==> config.mk <==
export PLATFORM = asap7
export DESIGN_NAME = field_merge_scheduler
export DESIGN_NICKNAME = d
export VERILOG_FILES = /design/src/rtl/serializer_pkg.sv /design/src/rtl/lane_index_match.sv /design/src/rtl/field_merge_scheduler.sv
export SDC_FILE = /design/constraint.sdc
export NUM_CORES = 1
export LEC_CHECK = 0
export ABC_CLOCK_PERIOD_IN_PS = 505
export BUFFER_PORTS_ARGS = -buffer_cell BUFx2_ASAP7_75t_R
export CORE_AREA = 2 2 10.9 11.1
export CORNER = BC
export CTS_BUF_LIST = BUFx16f_ASAP7_75t_R
export DETAILED_ROUTE_END_ITERATION = 8
export DIE_AREA = 0 0 12.9 13.1
export GPL_TIMING_DRIVEN = 0
export PLACE_DENSITY = 0.8
export RECOVER_POWER = 100
export SKIP_LAST_GASP = 1
export SYNTH_ARGS = -nofsm -noshare
export SYNTH_HDL_FRONTEND = slang
export SYNTH_SLANG_ARGS = --single-unit
export TNS_END_PERCENT = 100
==> constraint.sdc <==
# times in ps, capacitances in fF
create_clock -name clock_clk -period 505 [get_ports clock_clk]
set_input_delay 25.25 -clock clock_clk [delete_from_list [all_inputs] [get_ports clock_clk]]
set_output_delay 25.25 -clock clock_clk [all_outputs]
set_load 5 [all_outputs]
==> src/rtl/serializer_pkg.sv <==
// Shared definitions for the protobuf serializer datapath: scheduler states,
// field-index width default and lane numbering.
package serializer_pkg;

  typedef enum logic [1:0] {
    IDLE   = 2'd0,
    SEARCH = 2'd1,
    STREAM = 2'd2,
    FINISH = 2'd3
  } state_t;

  localparam int DEFAULT_IDX_W = 10;

  localparam int LANE_VARINT = 0;
  localparam int LANE_RAW    = 1;

  // Width of a lane number; a single-lane build still needs a 1-bit grant.
  function automatic int gnt_width(input int n);
    return (n > 1) ? $clog2(n) : 1;
  endfunction

endpackage

==> src/rtl/lane_index_match.sv <==
// Compares every lane's head field index against the current field index and
// grants the lowest-numbered matching lane.
module lane_index_match
  import serializer_pkg::*;
#(
  parameter int NUM_LANES = 2,
  parameter int IDX_W     = DEFAULT_IDX_W,
  parameter int GNT_W     = gnt_width(NUM_LANES)
) (
  input  logic [NUM_LANES-1:0]       lane_valid,
  input  logic [NUM_LANES*IDX_W-1:0] lane_index,
  input  logic [IDX_W-1:0]           cur_idx,
  output logic                       match_any,
  output logic [GNT_W-1:0]           gnt
);

  logic [NUM_LANES-1:0] match;

  always_comb begin
    match = '0;
    for (int i = 0; i < NUM_LANES; i++) begin
      match[i] = lane_valid[i] && (lane_index[i*IDX_W +: IDX_W] == cur_idx);
    end
  end

  // Scan from the top so the lowest matching lane is the last one written.
  always_comb begin
    match_any = |match;
    gnt       = '0;
    for (int i = NUM_LANES - 1; i >= 0; i--) begin
      if (match[i]) begin
        gnt = GNT_W'(i);
      end
    end
  end

endmodule

==> src/rtl/field_merge_scheduler.sv <==
// Merges per-encoder byte lanes into the shared output FIFO, emitting whole
// fields in ascending field-index order.
module field_merge_scheduler
  import serializer_pkg::*;
#(
  parameter int NUM_LANES = 2,
  parameter int IDX_W     = DEFAULT_IDX_W,
  parameter int CNT_W     = 16
) (
  input  logic                       clock_clk,
  input  logic                       reset_reset,
  input  logic                       start,
  input  logic [IDX_W-1:0]           num_fields,
  input  logic [NUM_LANES-1:0]       lane_valid,
  input  logic [NUM_LANES*8-1:0]     lane_data,
  input  logic [NUM_LANES*IDX_W-1:0] lane_index,
  input  logic [NUM_LANES-1:0]       lane_last,
  output logic [NUM_LANES-1:0]       lane_pop,
  output logic [7:0]                 out_data,
  output logic                       out_push,
  input  logic                       out_full,
  output logic                       busy,
  output logic                       done,
  output logic                       err,
  output logic [CNT_W-1:0]           byte_count
);

  localparam int GNT_W = gnt_width(NUM_LANES);

  state_t           state;
  logic [IDX_W-1:0] num_fields_q;
  logic [IDX_W-1:0] cur_idx;
  logic [IDX_W-1:0] next_idx;
  logic [GNT_W-1:0] gnt_q;
  logic [GNT_W-1:0] gnt_w;
  logic             match_any;
  logic             streaming;
  logic             head_valid;
  logic             head_last;

  lane_index_match #(
    .NUM_LANES (NUM_LANES),
    .IDX_W     (IDX_W),
    .GNT_W     (GNT_W)
  ) u_match (
    .lane_valid (lane_valid),
    .lane_index (lane_index),
    .cur_idx    (cur_idx),
    .match_any  (match_any),
    .gnt        (gnt_w)
  );

  // The handshake is combinational so a field streams at one byte per cycle;
  // reset gates it so an aborted message never pops or pushes.
  assign streaming  = (state == STREAM) && !reset_reset;
  assign head_valid = lane_valid[gnt_q];
  assign head_last  = lane_last[gnt_q];
  assign out_push   = streaming && head_valid && !out_full;
  assign next_idx   = cur_idx + 1'b1;

  always_comb begin
    lane_pop = '0;
    out_data = '0;
    if (streaming) begin
      out_data = lane_data[8*int'(gnt_q) +: 8];
    end
    if (out_push) begin
      lane_pop[gnt_q] = 1'b1;
    end
  end

  always_ff @(posedge clock_clk) begin
    if (reset_reset) begin
      state      <= IDLE;
      busy       <= 1'b0;
      done       <= 1'b0;
      err        <= 1'b0;
      byte_count <= '0;
      cur_idx    <= '0;
    end else begin
      done <= 1'b0;
      case (state)
        IDLE: begin
          if (start) begin
            num_fields_q <= num_fields;
            cur_idx      <= '0;
            byte_count   <= '0;
            err          <= 1'b0;
            busy         <= 1'b1;
            state        <= (num_fields == '0) ? FINISH : SEARCH;
          end
        end
        SEARCH: begin
          if (match_any) begin
            gnt_q <= gnt_w;
            state <= STREAM;
          end else if (&lane_valid) begin
            // Every lane has a head byte yet none carries this field.
            err   <= 1'b1;
            state <= FINISH;
          end
        end
        STREAM: begin
          if (out_push) begin
            byte_count <= byte_count + 1'b1;
            if (head_last) begin
              cur_idx <= next_idx;
              state   <= (next_idx == num_fields_q) ? FINISH : SEARCH;
            end
          end
        end
        FINISH: begin
          done  <= 1'b1;
          busy  <= 1'b0;
          state <= IDLE;
        end
        default: state <= IDLE;
      endcase
    end
  end

endmodule

Word-level counts from Yosys, hierarchy flattened. Index checks and enable logic that the tools add are counted.

Bits in registers: 42. Input port bits: 54. Word-level logic and storage cells: 79.

Order comparisons: 2. Bitwise logic cells: 1. Muxes and demuxes: 31. Shift operators: 1. Reduce and logical (&&, ||, !) cells: 22. Equal/unequal tests: 12. $add $sub $neg: 2.

Operator list (number): $mux 16 (2); $pmux 16 s2 (1); $eq 10x10->1 (3); $mux 10 (3); $pmux 10 s2 (1); $add 16x1->16 const B (1); $mux 2 (8); $shiftx 16x5->8 (1); $reduce_and 4->1 (3); $mux 1 (11); $add 10x1->10 const B (1); $logic_not 10->1 (1); $ne 2x2->1 const B (5); $reduce_and 3->1 (3); $mux 8 (1); $pmux 2 s4 (1); $logic_and 1x1->1 (6); $reduce_bool 2->1 (3); $eq 2x2->1 const B (2); $pmux 1 s2 (2); $reduce_and 2->1 (2); $ne 3x3->1 const B (1); $eq 2x1->1 const B (1); $logic_not 1->1 (2); 6 further kinds (6).

Depth between registers and ports, before layout. Gate-level depths: netlist of the first run.

Word-level depth: 6. Depth in mapped cells: 8. Mapped depth without buffers: 6.

Modules after synthesis. From an unflattened synthesis of the first run, not the netlist that was laid out.

Cells, all modules: 348. Area, all modules: 41.932 µm².

Modules (own cells, without submodules): field_merge_scheduler (cells an instance 316, sequential area each 12.247 µm², instances 1, area each 37.223 µm²); lane_index_match (cells an instance 32, sequential area each 0.000 µm², instances 1, area each 4.709 µm²).

Worst setup path before layout of the first run. No wires, ideal clock.

Kind: register -> register. Start point: register cur_idx[3]. End point: register state[1]. Buffers on the path: 1. Stages on the path, launching flop included: 8. Data arrival time: 223.3 ps. Library setup time: 15.0 ps. Path slack: 266.6 ps. Path through: DFFHQNx1 -> BUFx6f -> OR5x2 -> OR5x1 -> NAND2x1 -> AND5x1 -> AND5x1 -> OA21x2.

Cells in the longest elaborated chain, start to end: 6.

RTL lines: start: declaration (RTL line field_merge_scheduler.sv:32) `logic [IDX_W-1:0] cur_idx;`; start signal: assignment (RTL line field_merge_scheduler.sv:107) `cur_idx <= next_idx;`; $add 10x1->10 (RTL line field_merge_scheduler.sv:59) `assign next_idx = cur_idx + 1'b1;`; $eq 10x10->1 (RTL line field_merge_scheduler.sv:108) `state <= (next_idx == num_fields_q) ? FINISH : SEARCH;`; $mux 2 (RTL line field_merge_scheduler.sv:108); $mux 2 (RTL line field_merge_scheduler.sv:106) `if (head_last) begin`; $mux 2 (RTL line field_merge_scheduler.sv:104) `if (out_push) begin`; $pmux 2 s4 (RTL line field_merge_scheduler.sv:82) `case (state)`; end signal: assignment (RTL line field_merge_scheduler.sv:90) `state <= (num_fields == '0) ? FINISH : SEARCH;`; end signal: assignment (RTL line field_merge_scheduler.sv:108); end: declaration (RTL line field_merge_scheduler.sv:30) `state_t state;`.

Parallel ways exist; a longest one is shown, timed or not. The select of a mux whose other input is x is not followed. A chain may end at the register's enable or synchronous reset.

Worst setup path after layout of the first run. Ends and elaborated chain as after synthesis.

==> run_results.csv, run 1 <==
group,metric,value,unit
timing,timing.fmax,4010,MHz
logic_synthesis,yosys.cell_types.count,32,
setup_path,worst-endpoint-arrival,274,ps
global_routing,first_global_vias,3070,
setup_path,worst-path-max-fanout,7,
routing,detailroute.via_count,3198,
routing,avgRoutedWirePerCell,1.86,µm
routing,m3RoutedLength,405,µm
run,max-cap-violations,0,
setup_path,critical_path_slowest_stage_cell,"OR5x1_ASAP7_75t_R",
routing,drt_initial_violations,84,
routing,detail-route-antenna-nets,0,
logic_synthesis,post_synth_main_area_contributors,"DFFHQNx1_ASAP7_75t_R, XOR2x2_ASAP7_75t_R, XNOR2x2_ASAP7_75t_R",
logic_synthesis,synthDominantCellAreaShare,29.9,%
timing,min_period,249,ps
routing,drt-total-wl,909,µm
timing,final_critical_path_setup_slack,256,ps
routing,total_length_of_routed_m4_wires,105,µm
routing,detailedRoute.firstPassIterationCount,4,
timing,layout_worst_path_cycle_share,49.4,%
cts,cts_tree,"built",
placed_design,buffer_ports.inserted,83,
global_routing,grt_use_m3,12.7,%
timing,worst_tran_pin_value,52.6,ps
setup_path,startpoint_type,"flip-flop",
global_routing,overall_routing_resource_usage,6.54,%
logic_synthesis,yosysWarningCount,1,
timing,fin_tns_setup,0,ps
timing,hold_viol_final,0,
global_routing,gr-usage-m2,14.6,%
floorplanning,floorplan.die_area,169,µm²
final_layout,num-nets-final,475,
setup_path,critical_path.endpoint_type,"flip-flop",
floorplanning,core_outline_area,78.4,µm²
timing,slew_headroom,83.6,%
timing,setup_viol,0,
cts,clock_pin_slew_on_the_worst_setup_and_hold_paths,10,ps
timing,unrepaired_setup_endpoints_after_global_routing,"no",
setup_path,crit_path_max_incr_delay,49,ps
final_layout,antennaDiodeCount,0,
logic_synthesis,synth.avg_cell_area,0.124,µm²
logic_synthesis,synth-main-ff-cell,"DFFHQNx1_ASAP7_75t_R",
cts,numCtsBuffers,5,
global_routing,grt_first_pass_wirelength,1.45,mm
cts,htreeDepth,2,
global_routing,grt_start_max_net_pins,15,
power,power_leakage,34.8,nW
run_status,status,"completed",
logic_synthesis,top_count_cell_post_synth,"DFFHQNx1_ASAP7_75t_R",
final_layout,design_area,50.7,µm²
floorplanning,floorplan.io_pins,84,
hold_path,hp-class,"input port to flip-flop",
final_layout,final_layout_size_suffix_gt1_share,49.5,%
final_layout,post_layout_nonfiller_instances,488,
cts,ctsLongestPathBuffers,2,
cts,clk_latency,32,ps
setup_path,worst_ep_required_time,529,ps
placed_design,dp_worst_setup_slack,255,ps
logic_synthesis,synth_top_cells_by_count,"DFFHQNx1_ASAP7_75t_R, AND2x2_ASAP7_75t_R, INVx1_ASAP7_75t_R",
routing,m2_length,335,µm
routing,route.detailed.drc,0,
power,vdd_drop_max,4.32,mV
logic_synthesis,cells_after_synth,331,
global_routing,top_usage_layer,"M2",
floorplanning,die_height,13.1,µm
logic_synthesis,yosys_register_bits,42,
cts,cts_hold_buffers,0,
final_layout,area.growth.synth_to_final,23.9,%
floorplanning,initial_core_util,52.2,%
cts,cts_setup_buffers,0,
routing,route.detailed.vias_per_inst,6.55,
floorplanning,placement_rows,33,
cts,post_cts_resize_count,0,
global_routing,grtUsagem4,2.24,%
placed_design,post_dp_hpwl,743,µm
timing,finalMaxSlewViolations,0,
global_routing,grt_remaining_overflow,0,
logic_synthesis,synthDominantAreaCellType,"DFFHQNx1_ASAP7_75t_R",
setup_path,worst-setup-path-type,"flip-flop to flip-flop",
logic_synthesis,mappedNetlistArea,40.9,µm²
floorplanning,chipWidth,12.9,µm
power,power.density_cell_area,10400,mW/mm²
logic_synthesis,ffs_w_async_s_r_synth,0,%
placed_design,dpl_cell_area,48.9,µm²
timing,finalClockSkew,2.41,ps
setup_path,cp_cell_sequence,"BUFx6f, OR5x1, OR5x1, NAND2x1, AND5x1, AND5x1, OA21x2",
placed_design,numPlacedInstances,480,
logic_synthesis,share_of_synthesized_area_occupied_by_flip_flops_and_latches,29.9,%
logic_synthesis,mappedNetlistNets,385,
cts,cts-root-buf,"BUFx16f_ASAP7_75t_R",
cts,tritoncts_num_sinks,42,
placed_design,place_congestion,0.573,
worst max-delay path: cells and delay by family, from the launching register on:
family / cells / cell delay [ps]
flops: 1 / 37
buf+inv: 1 / 18
compound gates: 1 / 17
simple gates: 5 / 167
power by group:
group / switching, mW / leakage, nW / internal [mW] / total (mW)
clock: 0.0561 / 1.81 / 0.0936 / 0.150
sequential: 0.0170 / 6.78 / 0.165 / 0.182
combinational: 0.0974 / 26.2 / 0.0984 / 0.196
total: 0.170 / 34.8 / 0.357 / 0.527
through the flow:
| stage | hold slack, ps | util (%) | total power, mW |
|---|---|---|---|
| after global placement | 37.9 | 62.4 | 0.380 |
| after floorplan | 28.8 | - | 0.350 |
| final | 7.15 | 64.7 | 0.527 |
| after global routing | 6.61 | 64.7 | 0.541 |
| after CTS | 6.30 | 64.7 | 0.530 |
| after detailed placement | 38.1 | 62.4 | 0.382 |
cells by family after synthesis:
logic type,share of synthesized area [%]
buffers and inverters,8.01
XOR/XNOR,14.5
AO/OA/AOI/OAI,18.7
AND/OR/NAND/NOR,28.8
flip-flops,29.9
routing by layer:
metal / vias up / share of wire, %
M4: 49 / 12
M2: 1633 / 37
M7: - / 0
M5: 0 / 6.8
M1: 1299 / -
M6: 0 / 0
M3: 217 / 45
layout by cell type, fill, tap and decap left out:
master,synthesis,routed
OAI21x1_ASAP7_75t_R,15,15
BUFx16f_ASAP7_75t_R,0,5
XNOR2x2_ASAP7_75t_R,17,17
OAI22x1_ASAP7_75t_R,5,5
OA21x2_ASAP7_75t_R,8,8
BUFx2_ASAP7_75t_R,16,100
BUFx3_ASAP7_75t_R,3,2
OR2x2_ASAP7_75t_R,9,9
NAND2x1_ASAP7_75t_R,10,10
OR4x1_ASAP7_75t_R,9,9
NAND3x1_ASAP7_75t_R,1,1
OR3x4_ASAP7_75t_R,1,1
INVx5_ASAP7_75t_R,0,1
OA22x2_ASAP7_75t_R,1,1
OR4x2_ASAP7_75t_R,1,1
NOR2x1_ASAP7_75t_R,17,17
AOI22x1_ASAP7_75t_R,1,1
AO21x1_ASAP7_75t_R,26,26
INVx3_ASAP7_75t_R,0,2
DFFHQNx1_ASAP7_75t_R,42,42
BUFx6f_ASAP7_75t_R,3,3
OR2x4_ASAP7_75t_R,1,1
XOR2x2_ASAP7_75t_R,20,20
AND2x2_ASAP7_75t_R,31,31
AOI211x1_ASAP7_75t_R,1,1
AND4x1_ASAP7_75t_R,6,6
OR5x1_ASAP7_75t_R,4,5
INVx1_ASAP7_75t_R,31,32
AND5x1_ASAP7_75t_R,5,5
AND3x1_ASAP7_75t_R,15,15
AOI21x1_ASAP7_75t_R,7,7
OR3x1_ASAP7_75t_R,16,16
OA211x2_ASAP7_75t_R,7,7
path summary, 6_finish.rpt:
check             cells after the start                         end  slack [ps]                  startpoint
setup / recovery                      7       state[1]$_SDFFE_PP0P_         256     cur_idx[3]$_SDFFE_PP0P_
hold / removal                        2   num_fields_q[2]$_DFFE_PP_           7               num_fields[2]
setup reg to reg                      7       state[1]$_SDFFE_PP0P_         256     cur_idx[3]$_SDFFE_PP0P_
hold reg to reg                       1  byte_count[7]$_SDFFE_PP0P_          38  byte_count[7]$_SDFFE_PP0P_
flip-flops by register name, indices dropped and copies added, names as in the netlist:
| register | flops |
|---|---|
| err | 1 |
| done | 1 |
| byte_count | 16 |
| busy | 1 |
| cur_idx | 10 |
| state | 2 |
| num_fields_q | 10 |
| gnt_q | 1 |
layout make-up:
type / instances / area [µm²]
fill: 455 / 27.7
clock inverter: 3 / 0.248
sequential: 42 / 12.2
inverter: 32 / 1.40
timing repair buffer: 83 / 6.05
clock buffer: 5 / 1.60
multi-input combinational: 235 / 25.4
buffer: 22 / 1.85
tap: 66 / 1.92
(Power assumes the default switching activity.)
==> run 2, diff against run 1 <==
--- a/config.mk
+++ b/config.mk
@@ -5,7 +5,7 @@
 export SDC_FILE = /design/constraint.sdc
 export NUM_CORES = 1
 export LEC_CHECK = 0
-export ABC_CLOCK_PERIOD_IN_PS = 505
+export ABC_CLOCK_PERIOD_IN_PS = 250
 export BUFFER_PORTS_ARGS = -buffer_cell BUFx2_ASAP7_75t_R
 export CORE_AREA = 2 2 10.9 11.1
 export CORNER = BC
==> constraint.sdc (replaced) <==
# times in ps, capacitances in fF
create_clock -name clock_clk -period 250 [get_ports clock_clk]
set_input_delay 12.5 -clock clock_clk [delete_from_list [all_inputs] [get_ports clock_clk]]
set_output_delay 12.5 -clock clock_clk [all_outputs]
set_load 5 [all_outputs]
==> run 2 against run 1 <==
  * Clock power up 100%
  * Core utilization up 0.97 points
  * Critical path type unchanged
  * Critical endpoint unchanged
  * Die area unchanged
  * Largest power group unchanged
  * Routed wire length up 2.0%
  * Cell count up 2.0%
==> run_results.csv, run 2 (synthesized netlist as in run 1, its figures left out) <==
group,metric,value,unit
final_layout,nFillCells,447,
global_routing,first_global_vias,3130,
routing,drt-total-wl,927,µm
setup_path,critical_path.endpoint_type,"flip-flop",
floorplanning,chipWidth,12.9,µm
floorplanning,core_outline_area,78.4,µm²
cts,cts_setup_buffers,0,
setup_path,crit_path_max_incr_delay,48,ps
cts,cts_tree,"built",
setup_path,worst-setup-path-type,"flip-flop to flip-flop",
timing,min_period,243,ps
setup_path,critPathMostFrequentCell,"AND5x1_ASAP7_75t_R",
placed_design,post_dp_hpwl,743,µm
final_layout,regMostFlops,"byte_count",
routing,detailroute.via_count,3273,
global_routing,grt_use_m3,13.2,%
cts,ctsLongestPathBuffers,2,
final_layout,biggestRegsByFlops,"byte_count: 16 flops, cur_idx: 10 flops, num_fields_q: 10 flops",
power,power.density_cell_area,20800,mW/mm²
cts,clk_latency,33,ps
floorplanning,die_height,13.1,µm
cts,clock_pin_slew_on_the_worst_setup_and_hold_paths,11,ps
setup_path,cp_cell_sequence,"BUFx6f, OR5x2, OR5x1, NAND2x1, AND5x1, AND5x1, OA21x2",
final_layout,antennaDiodeCount,0,
floorplanning,initial_core_util,52.2,%
final_layout,area.growth.synth_to_final,25.7,%
global_routing,grtUsagem4,2.19,%
final_layout,num-nets-final,485,
final_layout,final_common_cell,"BUFx2_ASAP7_75t_R",
setup_path,worst_ep_required_time,274,ps
hold_path,hp-class,"input port to flip-flop",
setup_path,worst-path-max-fanout,7,
cts,post_cts_resize_count,0,
global_routing,grt_first_pass_wirelength,1.47,mm
routing,drt_initial_violations,81,
final_layout,final_layout_size_suffix_gt1_share,51.2,%
timing,setup_viol,0,
power,vdd_drop_max,8.66,mV
routing,avgRoutedWirePerCell,1.86,µm
timing,finalMaxSlewViolations,0,
global_routing,grt_start_max_net_pins,15,
placed_design,numPlacedInstances,480,
routing,route.detailed.vias_per_inst,6.57,
run,max-cap-violations,0,
setup_path,critPathTopFamily,"simple AND/OR/NAND/NOR gates",
timing,unrepaired_setup_endpoints_after_global_routing,"no",
global_routing,grt_remaining_overflow,0,
cts,cts-root-buf,"BUFx16f_ASAP7_75t_R",
floorplanning,placement_rows,33,
run_status,status,"completed",
setup_path,startpoint_type,"flip-flop",
cts,tritoncts_num_sinks,42,
global_routing,overall_routing_resource_usage,6.64,%
power,power_leakage,35.3,nW
timing,worst_tran_pin_value,52.6,ps
placed_design,buffer_ports.inserted,83,
timing,fin_tns_setup,0,ps
placed_design,place_congestion,0.573,
cts,numCtsBuffers,5,
setup_path,critical_path_slowest_stage_cell,"OR5x2_ASAP7_75t_R",
setup_path,worst-path-buf-inv,1,
floorplanning,floorplan.io_pins,84,
global_routing,top_usage_layer,"M2",
timing,finalClockSkew,2.74,ps
cts,htreeDepth,2,
routing,route.detailed.drc,0,
final_layout,post_layout_nonfiller_instances,498,
timing,slew_headroom,83.6,%
global_routing,gr-usage-m2,14.6,%
routing,detail-route-antenna-nets,0,
final_layout,largest_register_ff_count,16,
setup_path,worst-endpoint-arrival,267,ps
timing,layout_worst_path_cycle_share,97.2,%
timing,hold_viol_final,0,
timing,timing.fmax,4120,MHz
floorplanning,floorplan.die_area,169,µm²
routing,detailedRoute.firstPassIterationCount,4,
final_layout,leading_cell_types_in_the_layout_fill_and_taps_excluded,"BUFx2_ASAP7_75t_R, DFFHQNx1_ASAP7_75t_R, INVx1_ASAP7_75t_R, AND2x2_ASAP7_75t_R, AO21x1_ASAP7_75t_R",
[run 2: worst min-delay path, cell delays in order]
cell and delay (ps):
BUFx2_ASAP7_75t_R 10, BUFx2_ASAP7_75t_R 13, AO21x1_ASAP7_75t_R 15
[run 2: layout make-up]
type                    instances  area, µm²  area share (%)
clock inverters                 3      0.248           0.481
multi-input cells             235       25.4            49.4
repair buffers                 93       6.78            13.2
inverters                      32       1.41            2.75
plain buffers                  22       1.85            3.60
well taps                      66       1.92            3.74
flip-flops and latches         42       12.2            23.8
clock buffers                   5       1.60            3.12
[run 2: stage by stage]
stage	instance area [µm²]	utilization (%)	setup slack [ps]	hold slack (ps)	power [mW]
5_1_grt	51.5	65.6	0.805	5.25	1.10
6_report	51.5	65.6	7.05	6.39	1.07
2_1_floorplan	40.9	-	11.6	16.1	0.707
4_1_cts	51.5	65.7	2.04	5.42	1.07
3_5_place_dp	48.9	62.4	0.258	29.1	0.771
3_3_place_gp	48.9	62.4	2.06	28.7	0.767
[run 2: final timing paths]
kind / slack (ps) / endpoint / startpoint / cells past startpoint
max: 7 / state[1]$_SDFFE_PP0P_ / cur_idx[3]$_SDFFE_PP0P_ / 7
max reg2reg: 7 / state[1]$_SDFFE_PP0P_ / cur_idx[3]$_SDFFE_PP0P_ / 7
min reg2reg: 38 / byte_count[7]$_SDFFE_PP0P_ / byte_count[7]$_SDFFE_PP0P_ / 1
min: 6 / num_fields_q[0]$_DFFE_PP_ / num_fields[0] / 3
[run 2: layer usage]
| layer | vias up | part of all wire (%) | wire length [µm] |
|---|---|---|---|
| M1 | 1319 | - | - |
| M6 | 0 | 0 | 0 |
| M4 | 47 | 12 | 110 |
| M7 | - | 0 | 0 |
| M2 | 1681 | 36 | 330 |
| M3 | 226 | 46 | 424 |
| M5 | 0 | 6.6 | 61 |
[run 2: repair_timing]
action                     4_1_cts  5_1_grt
hold endpoints to repair        10        0
setup endpoints to repair        0        1
hold buffers                    10        0
[run 2: power breakdown]
group	total [mW]	internal (mW)	leakage (nW)	switching (mW)
Sequential	0.368	0.333	6.78	0.0352
Combinational	0.399	0.201	26.7	0.198
Clock	0.302	0.189	1.81	0.113
Total	1.07	0.723	35.3	0.346
